===== src/rtl/id_ex_stage_reg.sv =====
// ID/EX pipeline register with load-use hazard detection, back-pressure and flush.
// Optional `ID_EX_STALL_COUNT_EN` adds a free-running count of load-use stall cycles.
module id_ex_stage_reg #(
  parameter int unsigned XLEN = 32
) (
  input  logic            clk,
  input  logic            rst_n,
  input  logic            id_valid,
  output logic            id_ready,
  input  logic [XLEN-1:0] id_pc,
  input  logic [4:0]      id_rs1_addr,
  input  logic [4:0]      id_rs2_addr,
  input  logic            id_rs1_used,
  input  logic            id_rs2_used,
  input  logic [4:0]      id_rd_addr,
  input  logic            id_regf_we,
  input  logic            id_mem_read,
  input  logic [XLEN-1:0] id_rs1_data,
  input  logic [XLEN-1:0] id_rs2_data,
  input  logic            ex_ready,
  input  logic            flush,
  output logic            ex_valid,
  output logic [XLEN-1:0] ex_pc,
  output logic [4:0]      ex_rs1_addr,
  output logic [4:0]      ex_rs2_addr,
  output logic [4:0]      ex_rd_addr,
  output logic            ex_regf_we,
  output logic            ex_mem_read,
  output logic [XLEN-1:0] ex_rs1_data,
  output logic [XLEN-1:0] ex_rs2_data,
  output logic            load_use_stall
`ifdef ID_EX_STALL_COUNT_EN
  ,
  output logic [31:0]     stall_count
`endif
);

  logic rs1_hit, rs2_hit, hz;
  logic load_bubble, capture;

  logic            valid_q, regf_we_q, mem_read_q;
  logic [XLEN-1:0] pc_q, rs1_data_q, rs2_data_q;
  logic [4:0]      rs1_addr_q, rs2_addr_q, rd_addr_q;

  // A bubble clears mem_read, so it can never create a hazard of its own.
  assign rs1_hit = id_rs1_used & (id_rs1_addr == rd_addr_q);
  assign rs2_hit = id_rs2_used & (id_rs2_addr == rd_addr_q);
  assign hz      = valid_q & mem_read_q & (rd_addr_q != 5'd0) & id_valid & (rs1_hit | rs2_hit);

  assign load_use_stall = hz;
  assign id_ready       = ex_ready & ~hz;

  always_comb begin
    load_bubble = 1'b0;
    capture     = 1'b0;
    if (flush) begin
      load_bubble = 1'b1;
    end else if (ex_ready) begin
      if (hz || !id_valid) begin
        load_bubble = 1'b1;
      end else begin
        capture = 1'b1;
      end
    end
  end

  always_ff @(posedge clk or negedge rst_n) begin
    if (!rst_n) begin
      valid_q    <= 1'b0;
      pc_q       <= '0;
      rs1_addr_q <= 5'd0;
      rs2_addr_q <= 5'd0;
      rd_addr_q  <= 5'd0;
      regf_we_q  <= 1'b0;
      mem_read_q <= 1'b0;
      rs1_data_q <= '0;
      rs2_data_q <= '0;
    end else if (load_bubble) begin
      valid_q    <= 1'b0;
      pc_q       <= '0;
      rs1_addr_q <= 5'd0;
      rs2_addr_q <= 5'd0;
      rd_addr_q  <= 5'd0;
      regf_we_q  <= 1'b0;
      mem_read_q <= 1'b0;
      rs1_data_q <= '0;
      rs2_data_q <= '0;
    end else if (capture) begin
      valid_q    <= 1'b1;
      pc_q       <= id_pc;
      rs1_addr_q <= id_rs1_addr;
      rs2_addr_q <= id_rs2_addr;
      rd_addr_q  <= id_rd_addr;
      regf_we_q  <= id_regf_we;
      mem_read_q <= id_mem_read;
      rs1_data_q <= id_rs1_data;
      rs2_data_q <= id_rs2_data;
    end
  end

  assign ex_valid    = valid_q;
  assign ex_pc       = pc_q;
  assign ex_rs1_addr = rs1_addr_q;
  assign ex_rs2_addr = rs2_addr_q;
  assign ex_rd_addr  = rd_addr_q;
  assign ex_regf_we  = regf_we_q;
  assign ex_mem_read = mem_read_q;
  assign ex_rs1_data = rs1_data_q;
  assign ex_rs2_data = rs2_data_q;

`ifdef ID_EX_STALL_COUNT_EN
  logic [31:0] stall_count_q;

  // Counts only stalls that actually insert a bubble; wraps naturally.
  always_ff @(posedge clk or negedge rst_n) begin
    if (!rst_n) begin
      stall_count_q <= 32'd0;
    end else if (hz && ex_ready && !flush) begin
      stall_count_q <= stall_count_q + 32'd1;
    end
  end

  assign stall_count = stall_count_q;
`endif

endmodule


===== config.mk =====
export PLATFORM = ihp-sg13g2
export DESIGN_NAME = id_ex_stage_reg
export DESIGN_NICKNAME = d
export VERILOG_FILES = /design/src/rtl/id_ex_stage_reg.sv
export SDC_FILE = /design/constraint.sdc
export NUM_CORES = 1
export LEC_CHECK = 0
export BUFFER_PORTS_ARGS = -buffer_cell sg13g2_buf_4
export CAP_MARGIN = 15
export CORE_MARGIN = 20
export CORE_UTILIZATION = 53
export CTS_CLUSTER_DIAMETER = 40
export DETAILED_ROUTE_END_ITERATION = 10
export PLACE_DENSITY = 0.95
export SLEW_MARGIN = 20
export SYNTH_ARGS = -nofsm -noshare
export SYNTH_HDL_FRONTEND = slang
export SYNTH_SLANG_ARGS = --single-unit

===== constraint.sdc =====
create_clock -name clk -period 3.6 [get_ports clk]
set_input_delay 1.08 -clock clk [delete_from_list [all_inputs] [get_ports clk]]
set_output_delay 1.08 -clock clk [all_outputs]
set_load 0.005 [all_outputs]

===== ihp-sg13g2_excerpts/config.mk =====
# Some lines of ihp-sg13g2/config.mk
# The design's config.mk overrides what is set with ?=.
export DONT_USE_CELLS += \
sg13g2_lgcp_1 \
sg13g2_sighold \
sg13g2_slgcp_1 \
sg13g2_dfrbp_2
export CORE_MARGIN ?= 17.5
export PLACE_DENSITY ?= 0.65
export MIN_ROUTING_LAYER    ?= Metal2
export MAX_ROUTING_LAYER    ?= Metal5

===== ihp-sg13g2_excerpts/tech.lef =====
# Some lines of ihp-sg13g2/lef/sg13g2_tech.lef
LAYER Metal1
  TYPE ROUTING ;
  DIRECTION HORIZONTAL ;
  PITCH 0.42 ;
  WIDTH 0.16 ;
END Metal1
LAYER Metal2
  TYPE ROUTING ;
  DIRECTION VERTICAL ;
  PITCH 0.48 ;
  WIDTH 0.20 ;
END Metal2
LAYER Metal3
  TYPE ROUTING ;
  DIRECTION HORIZONTAL ;
  PITCH 0.42 ;
  WIDTH 0.20 ;
END Metal3
LAYER Metal4
  TYPE ROUTING ;
  DIRECTION VERTICAL ;
  PITCH 0.48 ;
  WIDTH 0.20 ;
END Metal4
LAYER Metal5
  TYPE ROUTING ;
  DIRECTION HORIZONTAL ;
  PITCH 0.42 ;
  WIDTH 0.20 ;
END Metal5
# Some lines of ihp-sg13g2/lef/sg13g2_stdcell.lef
SITE CoreSite
  CLASS CORE ;
  SIZE 0.48 BY 3.78 ;
END CoreSite

===== ihp-sg13g2_excerpts/setRC.tcl =====
# Some lines of ihp-sg13g2/setRC.tcl
# kohm/um and pF/um, for estimates until the routed wires are extracted.
set_layer_rc -layer Metal2 -resistance 2.53519E-03 -capacitance 1.69121E-04
set_layer_rc -layer Metal3 -resistance 1.54329E-03 -capacitance 1.82832E-04
set_layer_rc -layer Metal4 -resistance 6.31424E-04 -capacitance 1.66454E-04
set_layer_rc -layer Metal5 -resistance 6.84051E-04 -capacitance 8.57431E-05
set_wire_rc -signal -resistance 2.07259E-03 -capacitance 1.73072E-04
set_wire_rc -clock -resistance 2.48603E-03 -capacitance 1.44812E-04

===== ihp-sg13g2_excerpts/cells.lib =====
/* An excerpt, not the whole library; the values are those that the flow read. Cells: for some kinds
   of gate, the type with the most total area after synthesis (run 1). Some cells of the worst setup
   path after layout (run 1) are included. Delay tables are given for some arcs of that path, cut to
   the rows and columns near its slews and loads. Where several tables fit an arc's edges, the
   slowest sets its delay; tables that set no delay on this path are left out. Other cells,
   attributes and tables are omitted. */
/* ihp-sg13g2/lib/sg13g2_stdcell_typ_1p20V_25C.lib */
library (sg13g2_stdcell_typ_1p20V_25C) {
  delay_model : table_lookup;
  capacitive_load_unit (1,pf);
  leakage_power_unit : "1pW";
  time_unit : "1ns";
  voltage_unit : "1V";
  nom_temperature : 25;
  nom_voltage : 1.2;
  operating_conditions (sg13g2_stdcell_typ_1p20V_25C) {
    process : 1;
    temperature : 25;
    voltage : 1.2;
  }
  lu_table_template (TIMING_DELAY_7x7ds1) {
    variable_1 : input_net_transition;
    variable_2 : total_output_net_capacitance;
  }
  cell (sg13g2_a21oi_2) {
    area : 14.5152;
    pin (Y) {
      direction : "output";
      function : "!((A1*A2)+B1)";
      max_capacitance : 0.6;
      timing () {
        related_pin : "A1";
        timing_sense : negative_unate;
        timing_type : combinational;
        cell_rise (TIMING_DELAY_7x7ds1) {
          index_1 ("0.0966, 0.174");
          index_2 ("0.001, 0.0468, 0.078");
          values ( \
            "0.0672979, 0.210893, 0.301835", \
            "0.0802396, 0.238021, 0.330107" \
          );
        }
      }
    }
    pin (A1) {
      direction : "input";
      capacitance : 0.00581304;
    }
    pin (A2) {
      direction : "input";
      capacitance : 0.00608028;
    }
    pin (B1) {
      direction : "input";
      capacitance : 0.00564011;
    }
  }
  cell (sg13g2_buf_4) {
    area : 14.5152;
    pin (X) {
      direction : "output";
      function : "A";
      max_capacitance : 1.2;
      timing () {
        related_pin : "A";
        timing_sense : positive_unate;
        timing_type : combinational;
        cell_fall (TIMING_DELAY_7x7ds1) {
          index_1 ("0.0186, 0.0966");
          index_2 ("0.001, 0.0936");
          values ( \
            "0.0624446, 0.126646", \
            "0.0998451, 0.165055" \
          );
        }
      }
    }
    pin (A) {
      direction : "input";
      capacitance : 0.00370215;
    }
  }
  cell (sg13g2_dfrbpq_1) {
    area : 48.9888;
    cell_leakage_power : 510.516;
    pin (Q) {
      direction : "output";
      function : "IQ";
      max_capacitance : 0.3;
    }
    pin (CLK) {
      direction : "input";
      capacitance : 0.00276968;
    }
    pin (D) {
      direction : "input";
      capacitance : 0.00141962;
    }
    pin (RESET_B) {
      direction : "input";
      capacitance : 0.00508666;
    }
    ff (IQ,IQN) {
      clear : "RESET_B'";
      clocked_on : "CLK";
      next_state : "D";
    }
  }
  cell (sg13g2_nand2_1) {
    area : 7.2576;
    cell_leakage_power : 81.2456;
    pin (Y) {
      direction : "output";
      function : "!(A*B)";
      max_capacitance : 0.3;
    }
    pin (A) {
      direction : "input";
      capacitance : 0.00288593;
    }
    pin (B) {
      direction : "input";
      capacitance : 0.00297812;
    }
  }
  cell (sg13g2_nand3_1) {
    area : 9.072;
    pin (Y) {
      direction : "output";
      function : "!(A*B*C)";
      max_capacitance : 0.3;
      timing () {
        related_pin : "B";
        timing_sense : negative_unate;
        timing_type : combinational;
        cell_fall (TIMING_DELAY_7x7ds1) {
          index_1 ("0.0966, 0.174, 0.3294");
          index_2 ("0.001, 0.0234, 0.039");
          values ( \
            "0.0793009, 0.223065, 0.316535", \
            "0.0964369, 0.254611, 0.349713", \
            "0.119542, 0.308527, 0.411013" \
          );
        }
      }
    }
    pin (A) {
      direction : "input";
      capacitance : 0.00287977;
    }
    pin (B) {
      direction : "input";
      capacitance : 0.00300949;
    }
    pin (C) {
      direction : "input";
      capacitance : 0.00297917;
    }
  }
  cell (sg13g2_nor4_2) {
    area : 21.7728;
    pin (Y) {
      direction : "output";
      function : "!(A+B+C+D)";
      max_capacitance : 0.6;
      timing () {
        related_pin : "A";
        timing_sense : negative_unate;
        timing_type : combinational;
        cell_rise (TIMING_DELAY_7x7ds1) {
          index_1 ("0.0186, 0.0966, 0.174");
          index_2 ("0.001, 0.0468, 0.078");
          values ( \
            "0.111204, 0.386114, 0.570494", \
            "0.13666, 0.41212, 0.597162", \
            "0.153314, 0.431654, 0.616906" \
          );
        }
      }
    }
    pin (A) {
      direction : "input";
      capacitance : 0.00575888;
    }
    pin (B) {
      direction : "input";
      capacitance : 0.00571716;
    }
    pin (C) {
      direction : "input";
      capacitance : 0.00567206;
    }
    pin (D) {
      direction : "input";
      capacitance : 0.00553397;
    }
  }
  cell (sg13g2_o21ai_1) {
    area : 9.072;
    cell_leakage_power : 126.64;
    pin (Y) {
      direction : "output";
      function : "!((A1+A2)*B1)";
      max_capacitance : 0.3;
    }
    pin (A1) {
      direction : "input";
      capacitance : 0.00337155;
    }
    pin (A2) {
      direction : "input";
      capacitance : 0.0033406;
    }
    pin (B1) {
      direction : "input";
      capacitance : 0.00320963;
    }
  }
  cell (sg13g2_xor2_1) {
    area : 14.5152;
    pin (X) {
      direction : "output";
      function : "(A^B)";
      max_capacitance : 0.3;
      timing () {
        related_pin : "A";
        timing_sense : positive_unate;
        timing_type : combinational;
        when : "!B";
        cell_fall (TIMING_DELAY_7x7ds1) {
          index_1 ("0.0186, 0.0966");
          index_2 ("0.001, 0.0234");
          values ( \
            "0.0876569, 0.14919", \
            "0.116582, 0.179129" \
          );
        }
      }
    }
    pin (A) {
      direction : "input";
      capacitance : 0.00574527;
    }
    pin (B) {
      direction : "input";
      capacitance : 0.00513561;
    }
  }
}

Word-level counts from Yosys, hierarchy flattened
Cells that the tools add are included.
{"block": "totals", "reg_bits": 114, "latch_bits": 0, "ram_bits": 0, "romBits": 0, "in_bits": 120, "elab_cells": 48, "memories": 0}
{"block": "classes", "n_addsub": 0, "mul": 0, "div": 0, "n_lt_le_gt_ge": 0, "n_eq_ne": 2, "n_shift": 0, "mux": 24, "bitwise": 9, "n_reduce_logical": 4}
{"op": "$mux 32", "count": 6}
{"op": "$mux 5", "count": 6}
{"op": "$mux 1", "count": 12}
{"op": "$eq 5x5->1", "count": 2}
{"op": "$and 1x1->1", "count": 7}
{"op": "$reduce_bool 5->1", "count": 1}
{"op": "$reduce_bool 2->1", "count": 1}
{"op": "$logic_not 1->1", "count": 1}
{"op": "$logic_or 1x1->1", "count": 1}
{"op": "$not 1->1", "count": 1}
{"op": "$or 1x1->1", "count": 1}

Logic depth before layout (Yosys ltp)
Gate-level depths: netlist (run 1).
{"block": "depth", "word_depth": 10, "mapped_depth": 8, "mapped_depth_nobuf": 5}

Worst setup path after synthesis (run 1)
Ideal clock, no wire load.
{"block": "synth_path", "path_kind": "input-to-output", "start": "input port id_rs2_addr[2]", "end": "output port id_ready", "arrival_ns": 1.746, "required_ns": 2.520, "path_slack_ns": 0.774, "stages": 7, "path_buffers": 2, "path_cell_list": "xor2_1 -> nor4_2 -> nand3_1 -> a21oi_2 -> buf_8 -> buf_8 -> nor2b_1"}
{"block": "synth_between", "elab_chain_cells": 6}
{"item": "from (decl)", "line": "12", "source": "input logic [4:0] id_rs2_addr,"}
{"item": "$eq 5x5->1", "line": "47", "source": "assign rs2_hit = id_rs2_used & (id_rs2_addr == rd_addr_q);"}
{"item": "$and 1x1->1", "line": "47"}
{"item": "$or 1x1->1", "line": "48", "source": "assign hz = valid_q & mem_read_q & (rd_addr_q != 5'd0) & id_valid & (rs1_hit | rs2_hit);"}
{"item": "$and 1x1->1", "line": "48"}
{"item": "via load_use_stall", "line": "31", "source": "output logic load_use_stall"}
{"item": "$not 1->1", "line": "51", "source": "assign id_ready = ex_ready & ~hz;"}
{"item": "$and 1x1->1", "line": "51"}
{"item": "to (decl)", "line": "9", "source": "output logic id_ready,"}
The timed path passes the listed nets, and every way through them passes these cells.

Worst setup path after layout (run 1)
{"block": "layout_path", "start": "input port id_rs1_addr[0]", "end": "output port id_ready"}
{"block": "layout_between", "elab_chain_cells": 6}
{"item": "from (decl)", "line": "11", "source": "input logic [4:0] id_rs1_addr,"}
{"item": "$eq 5x5->1", "line": "46", "source": "assign rs1_hit = id_rs1_used & (id_rs1_addr == rd_addr_q);"}
{"item": "$and 1x1->1", "line": "46"}
{"item": "$or 1x1->1", "line": "48"}
{"item": "$and 1x1->1", "line": "48"}
{"item": "$not 1->1", "line": "51"}
{"item": "$and 1x1->1", "line": "51"}
Every way passes these cells.

Use of the excerpt's cells after synthesis (run 1)
{"cell": "dfrbpq_1", "count": 114, "area_um2": 5584.7}
{"cell": "nand2_1", "count": 228, "area_um2": 1654.7}
{"cell": "o21ai_1", "count": 114, "area_um2": 1034.2}
{"cell": "xor2_1", "count": 8, "area_um2": 116.1}
{"cell": "nor4_2", "count": 2, "area_um2": 43.5}
{"cell": "nand3_1", "count": 2, "area_um2": 18.1}
{"cell": "a21oi_2", "count": 1, "area_um2": 14.5}
{"cell": "types not in the excerpt (11)", "count": 48, "area_um2": 694.9}
{"cell": "all cells", "count": 517, "area_um2": 9160.9}

Slew, load and delay along the final worst setup path (run 1)
Extracted parasitics: loads include the wires, and delays are computed at the effective capacitance, not at the whole load.
{"block": "layout_path_start", "path_kind": "input-to-output", "port_arrival_ns": 1.0800}
{"cell": "buf_4", "pins": "A -> X", "edges": "fall -> fall", "input_wire_delay_ns": 0.0001, "input_slew_ns": 0.0002, "fanout": 2, "load_cap_pF": 0.0156, "arc_delay_ns": 0.0636, "t_out_ns": 1.1437}
{"cell": "xor2_1", "pins": "A -> X", "edges": "fall -> fall", "input_wire_delay_ns": 0.0003, "input_slew_ns": 0.0257, "fanout": 1, "load_cap_pF": 0.0083, "arc_delay_ns": 0.1104, "t_out_ns": 1.2544}
{"cell": "nor4_2", "pins": "A -> Y", "edges": "fall -> rise", "input_wire_delay_ns": 0.0001, "input_slew_ns": 0.0878, "fanout": 1, "load_cap_pF": 0.0061, "arc_delay_ns": 0.1646, "t_out_ns": 1.4192}
{"cell": "nand3_1", "pins": "B -> Y", "edges": "rise -> fall", "input_wire_delay_ns": 0.0000, "input_slew_ns": 0.1163, "fanout": 1, "load_cap_pF": 0.0122, "arc_delay_ns": 0.1574, "t_out_ns": 1.5766}
{"cell": "a21oi_2", "pins": "A1 -> Y", "edges": "fall -> rise", "input_wire_delay_ns": 0.0002, "input_slew_ns": 0.1273, "fanout": 5, "load_cap_pF": 0.0258, "arc_delay_ns": 0.1530, "t_out_ns": 1.7298}
{"cell": "nor2b_1", "pins": "A -> Y", "edges": "rise -> fall", "input_wire_delay_ns": 0.0004, "input_slew_ns": 0.1393, "fanout": 1, "load_cap_pF": 0.0042, "arc_delay_ns": 0.0623, "t_out_ns": 1.7925}
{"cell": "buf_4", "pins": "A -> X", "edges": "fall -> fall", "input_wire_delay_ns": 0.0000, "input_slew_ns": 0.0416, "fanout": 1, "load_cap_pF": 0.0132, "arc_delay_ns": 0.0819, "t_out_ns": 1.8745}
{"block": "layout_capture", "arrival_ns": 1.8747, "required_ns": 2.5200, "path_slack_ns": 0.6453}

==> results of run 1 <==
state kept, by name, summed over array words and instances, names as in the netlist:
signal / flops
ex_regf_we: 1
ex_rs2_addr: 5
ex_rs1_addr: 5
ex_pc: 32
ex_rs1_data: 32
ex_rs2_data: 32
ex_mem_read: 1
ex_rd_addr: 5
ex_valid: 1
tightest hold or removal path: cells and delay by family (launching register included):
family	cells	cell delay [ns]
flops	1	0.18
compound gates	1	0.04
simple gates	1	0.04
routing by layer:
layer / GRT usage (%) / vias up / routed length (um)
Metal4: 0.0627 / 0 / 837
Metal2: 29.8 / 2281 / 13200
Metal3: 17.6 / 129 / 11200
Metal5: 0 / - / 0
Metal1: - / 2420 / -
synthesized netlist by cell type (2+ instances only):
library cell  number  area [um2]
buf_1             25         181
buf_16             5         227
buf_8              8         189
dfrbpq_1         114        5580
nand2_1          228        1650
nand3_1            2        18.1
nor2_1             2        14.5
nor4_2             2        43.5
o21ai_1          114        1030
xnor2_1            2        29.0
xor2_1             8         116
cell type report:
| class | instances | share of cell area [%] |
|---|---|---|
| clock buffers | 49 | 6.39 |
| inverters | 1 | 0.0406 |
| repair buffers | 305 | 29.2 |
| clock inverters | 14 | 0.568 |
| flip-flops and latches | 114 | 41.7 |
| multi-input cells | 363 | 22.1 |
placed cells by master, fill, tap and decap left out, types with 2 or more instances in the layout:
master / count
buf_4: 268
nand2_1: 228
o21ai_1: 114
dfrbpq_1: 114
buf_1: 70
buf_8: 16
inv_1: 15
xor2_1: 8
nor4_2: 2
xnor2_1: 2
nand3_1: 2
nor2_1: 2
where the power goes:
group          switching, mW  internal, mW
Clock                  0.406         0.670
Combinational         0.0893         0.128
Sequential            0.0210          1.77
Total                  0.516          2.57
per-stage QoR:
stage                     instances  instance area, um2  utilization [%]
after detailed placement        783               12500             74.1
after floorplan                 517                9160                -
after CTS                       846               13400             79.6
final                           846               13400             79.6
after global routing            846               13400             79.6
after global placement          783               12500             74.1
worst min path at each step:
stage / startpoint / endpoint
3_3_place_gp: ex_pc[11]$_DFFE_PN0P_ / ex_pc[11]$_DFFE_PN0P_
3_5_place_dp: ex_rs1_addr[1]$_DFFE_PN0P_ / ex_rs1_addr[1]$_DFFE_PN0P_
6_report: ex_rs2_data[30]$_DFFE_PN0P_ / ex_rs2_data[30]$_DFFE_PN0P_
2_1_floorplan: ex_pc[0]$_DFFE_PN0P_ / ex_pc[0]$_DFFE_PN0P_
5_1_grt: ex_rs1_data[4]$_DFFE_PN0P_ / ex_rs1_data[4]$_DFFE_PN0P_
4_1_cts: ex_rs1_data[4]$_DFFE_PN0P_ / ex_rs1_data[4]$_DFFE_PN0P_
cells by family (layout without fill, tap and decap cells):
| family | Yosys count | count (layout) | synth area share, % |
|---|---|---|---|
| buf+inv | 40 | 369 | 6.67 |
| simple gates | 238 | 238 | 19.3 |
| xor+xnor | 10 | 10 | 1.58 |
| compound gates | 115 | 115 | 11.4 |
| flops | 114 | 114 | 61.0 |
==> impl_metrics.json, run 1 <==
{
  "status": "complete, but fails checks",
  "violations": "max-fanout violations",
  "drt_first_pass_iters": 5,
  "total_power_mw": 3.08,
  "regArea_um2": 5580,
  "vias": 4830,
  "yosysUniqueCellTypes": 18,
  "vias_per_cell": 5.71,
  "tns_ns": 0,
  "fin_crit_sh_pct": 82.1,
  "crit_top_cell": "buf_4",
  "coreArea_um2": 16800,
  "wire_per_inst_um": 29.8,
  "grt_pass1_vias": 4995,
  "finClkSkew_ns": 0.00725,
  "gp_congestion": 0.593,
  "path_class": "input port to output port",
  "worstRegToRegCells": 11,
  "drv_fanout": 1,
  "drt_iter0_markers": 208,
  "ios": 236,
  "grt_pass1_wl_um": 37300,
  "place.port_buffers": 235,
  "h-tree-depth": 5,
  "path_delay_family": "simple AND/OR/NAND/NOR gates",
  "synthesis.nets": 637,
  "clk_path_buf_depth": 3,
  "multi_input_area_um2": 2960,
  "row_count": 34,
  "grt-ovfl-total": 0,
  "slew_headroom_pct": 86.6,
  "drc": 0,
  "setup_slack_ns": 0.645,
  "cp-startpoint": "id_rs1_addr[0]",
  "cp.arrival_ns": 1.87,
  "finalWirelength_um": 25200,
  "critPathMaxStageDelay_ns": 0.16,
  "path_max_fanout": 5,
  "tightest_slew_ns": 0.337,
  "hold-path-cell-count": 2,
  "critPathLaunchType": "input port",
  "critPathCaptureType": "output port",
  "clkTransAtPathRegs_ns": 0.04,
  "leakage_nw": 348,
  "clock_sinks": 114,
  "cts_setup_buffers": 0,
  "synth_warnings": 1,
  "nWellTaps": 0,
  "path_depth": 7,
  "cts_root_buf": "buf_4",
  "powerDensity_nw_per_um2": 230,
  "grt_max_degree": 17,
  "hold_path_class": "register to register",
  "netlist_area_um2": 9160,
  "dpl_worst_slack_ns": 0.459,
  "area_delta_synth_final_pct": 46.3,
  "hold_viol_final": 0,
  "antenna_found_initial": 0,
  "rsz0062_at_grt": "false",
  "min_period_ns": 2.95,
  "maxCapViolations": 0,
  "worstSetupEndpoint": "id_ready",
  "cpMaxStageDelayCell": "nor4_2",
  "synth_flop_cell": "dfrbpq_1",
  "fp.dieW_um": 171,
  "rr_endpoint": "ex_rs2_data[24]$_DFFE_PN0P_",
  "seq_area_frac_synth_pct": 61.0,
  "peakVddDrop_mv": 3.06,
  "cts-resized-gates": 0,
  "numCtsBuffers": 49,
  "num_antenna_cells": 0,
  "cts_tree": "built",
  "r2r_setup_slack_ns": 1.28,
  "start_util_pct": 54.4,
  "setup_viol": 0,
  "final_nets": 954,
  "dieHeight_um": 171,
  "drive_above_1_share_pct": 33.9,
  "syn_inst": 517,
  "clock_latency_ns": 0.42,
  "nFillCells": 620,
  "ys_ff_latch": 114,
  "cp.buffers_inverters": 2,
  "dieArea_um2": 29400,
  "report.final.slew_viol_count": 0,
  "r2r_start": "ex_rd_addr[1]$_DFFE_PN0P_",
  "worstPathCellList": "buf_4, xor2_1, nor4_2, nand3_1, a21oi_2, nor2b_1, buf_4",
  "worstPathRequired_ns": 2.52,
  "cts_hold_buffers": 0,
  "track_usage_pct": 11.5,
  "hpwl_um": 19900,
  "syn_avg_cell_area_um2": 17.7,
  "whs_ns": 0.286,
  "postRouteAntennaNets": 0,
  "clock.fmax_mhz": 338
}
No activity file was read; power rests on OpenSTA's default activity.
==> run 2, diff against run 1 <==
CORE_UTILIZATION = 49   (was 53)
PLACE_DENSITY = 0.91   (was 0.95)
clock period = 2.81 ns   (was 3.6 ns; I/O delays follow)
==> run 2 against run 1 <==
Against the previous run:
- the flow still finishes with violations (max-fanout violations)
- die area is 6.2% higher
- wire length down 0.27%
- clock power increased by 27%
- final area grew 0.30%
- combinational power is 29% higher
- worst setup slack worse by 0.27 ns
- critical path type unchanged
- largest power group unchanged
- highest routed layer unchanged
==> impl_metrics.json, run 2 (synthesized netlist as in run 1, its figures left out) <==
{
  "status": "complete, but fails checks",
  "violations": "max-fanout violations",
  "maxCapViolations": 0,
  "swShare_pct": 16.6,
  "hpwl_um": 20400,
  "vias": 4833,
  "numCtsBuffers": 49,
  "finClkSkew_ns": 0.00722,
  "hold_path_class": "register to register",
  "cts-resized-gates": 0,
  "pwr-share-comb_pct": 7.1,
  "fin_util_pct": 74.6,
  "worstRegToRegCells": 10,
  "postRouteAntennaNets": 0,
  "final_nets": 958,
  "path_class": "input port to output port",
  "start_util_pct": 50.8,
  "grt_pass1_vias": 4937,
  "tns_ns": 0,
  "area_delta_synth_final_pct": 46.8,
  "clkTransAtPathRegs_ns": 0.03,
  "wire_per_inst_um": 29.6,
  "internal_power_mw": 3.29,
  "path_max_fanout": 3,
  "place.port_buffers": 235,
  "dieHeight_um": 177,
  "track_usage_pct": 10.9,
  "clk_path_buf_depth": 3,
  "path_depth": 7,
  "power.share.clock_pct": 34.8,
  "final_common_cell": "buf_4",
  "cpMaxStageDelayCell": "nand3_1",
  "grt-ovfl-total": 0,
  "tightest_slew_ns": 0.258,
  "worstPathCellList": "buf_4, xor2_1, nor4_2, nand3_1, a21oi_2, nor2b_1, buf_4",
  "nFillCells": 749,
  "slew_headroom_pct": 89.7,
  "rsz0062_at_grt": "false",
  "clock_latency_ns": 0.42,
  "gp_congestion": 0.597,
  "coreArea_um2": 18000,
  "cp-startpoint": "id_rs1_addr[0]",
  "clock_sinks": 114,
  "r2r_setup_slack_ns": 0.80,
  "rr_endpoint": "ex_rs1_data[0]$_DFFE_PN0P_",
  "hold_viol_final": 0,
  "grt_max_degree": 17,
  "ios": 236,
  "leakage_nw": 412,
  "crit_top_cell": "buf_4",
  "drive_above_1_share_pct": 34.5,
  "worstSetupEndpoint": "id_ready",
  "fin_crit_sh_pct": 86.7,
  "setup_viol": 0,
  "critPathLaunchType": "input port",
  "worstPathRequired_ns": 1.97,
  "path_delay_family": "simple AND/OR/NAND/NOR gates",
  "powerDensity_nw_per_um2": 293,
  "clock.fmax_mhz": 411,
  "drt_first_pass_iters": 4,
  "h-tree-depth": 5,
  "report.final.slew_viol_count": 0,
  "cp.arrival_ns": 1.59,
  "r2r_start": "ex_rd_addr[0]$_DFFE_PN0P_",
  "dieArea_um2": 31200,
  "p_switching_mw": 0.653,
  "finalNonFillerCells": 850,
  "num_antenna_cells": 0,
  "fp.dieW_um": 177,
  "row_count": 35,
  "vias_per_cell": 5.69,
  "mostFrequentLayoutCells": "buf_4, nand2_1, o21ai_1, dfrbpq_1, buf_1",
  "finalWirelength_um": 25200,
  "critPathMaxStageDelay_ns": 0.17,
  "antenna_found_initial": 0,
  "critPathCaptureType": "output port",
  "power_frac_seq_pct": 58.2,
  "cts_tree": "built",
  "drv_fanout": 1,
  "drc": 0,
  "cts_root_buf": "buf_4",
  "cp.buffers_inverters": 2,
  "cts_hold_buffers": 0,
  "drt_iter0_markers": 315,
  "nWellTaps": 0,
  "min_period_ns": 2.44,
  "peakVddDrop_mv": 3.89,
  "cts_setup_buffers": 0,
  "grt_pass1_wl_um": 37700,
  "dp_cells": 787
}
run 2: cell types whose count changed in the layout (fill, tap and decap cells not counted):
cell,delta
buf_2,+6
buf_1,-2
run 2: worst min path at each step:
stage	endpoint	from	cells after the start	slack, ns
finish	ex_rs2_data[31]$_DFFE_PN0P_	ex_rs2_data[31]$_DFFE_PN0P_	2	0.29
global route	ex_rs2_data[31]$_DFFE_PN0P_	ex_rs2_data[31]$_DFFE_PN0P_	2	0.30
CTS	ex_rs2_data[31]$_DFFE_PN0P_	ex_rs2_data[31]$_DFFE_PN0P_	2	0.29
detailed placement	ex_rs1_addr[3]$_DFFE_PN0P_	ex_rs1_addr[3]$_DFFE_PN0P_	2	0.28
global placement	ex_rs2_data[31]$_DFFE_PN0P_	ex_rs2_data[31]$_DFFE_PN0P_	2	0.27
floorplan	ex_pc[0]$_DFFE_PN0P_	ex_pc[0]$_DFFE_PN0P_	2	0.27
run 2: final cells by class:
type / instances / area, um2 / area share, %
multi-input cells: 363 / 2960 / 22.0
clock inverters: 14 / 76.2 / 0.567
inverters: 1 / 5.44 / 0.0405
repair buffers: 309 / 3960 / 29.4
clock buffers: 49 / 856 / 6.37
flip-flops and latches: 114 / 5580 / 41.5
run 2: power groups by stage:
stage | registers [mW] | logic (mW) | clock network [mW]
3_5_place_dp | 2.32 | 0.278 | 0
5_1_grt | 2.30 | 0.301 | 1.46
4_1_cts | 2.29 | 0.281 | 1.37
3_3_place_gp | 2.31 | 0.270 | 0
2_1_floorplan | 2.31 | 0.0583 | 0
6_report | 2.29 | 0.279 | 1.37
run 2: worst reg2reg max path: stages (launching register included):
cell	delay, ns
dfrbpq_1	0.28
xor2_1	0.12
nor4_2	0.16
nand3_1	0.17
a21oi_2	0.13
buf_1	0.16
buf_2	0.16
buf_1	0.19
buf_1	0.20
buf_1	0.21
o21ai_1	0.11
run 2: per-layer routing:
metal,share of wire (%),global-route usage (%),wire length (um)
Metal2,52,27.7,13000
Metal3,45,17.2,11400
Metal4,3.1,0,770
Metal5,0,0,0
run 2: through the flow:
step	power, mW	worst slack, ns	hold WS [ns]	cell area, um2
floorplan	2.37	0.458	0.270	9160
global placement	2.58	0.269	0.274	12500
detailed placement	2.59	0.228	0.278	12500
CTS	3.95	0.382	0.287	13400
global route	4.06	0.317	0.304	13400
finish	3.94	0.374	0.286	13400
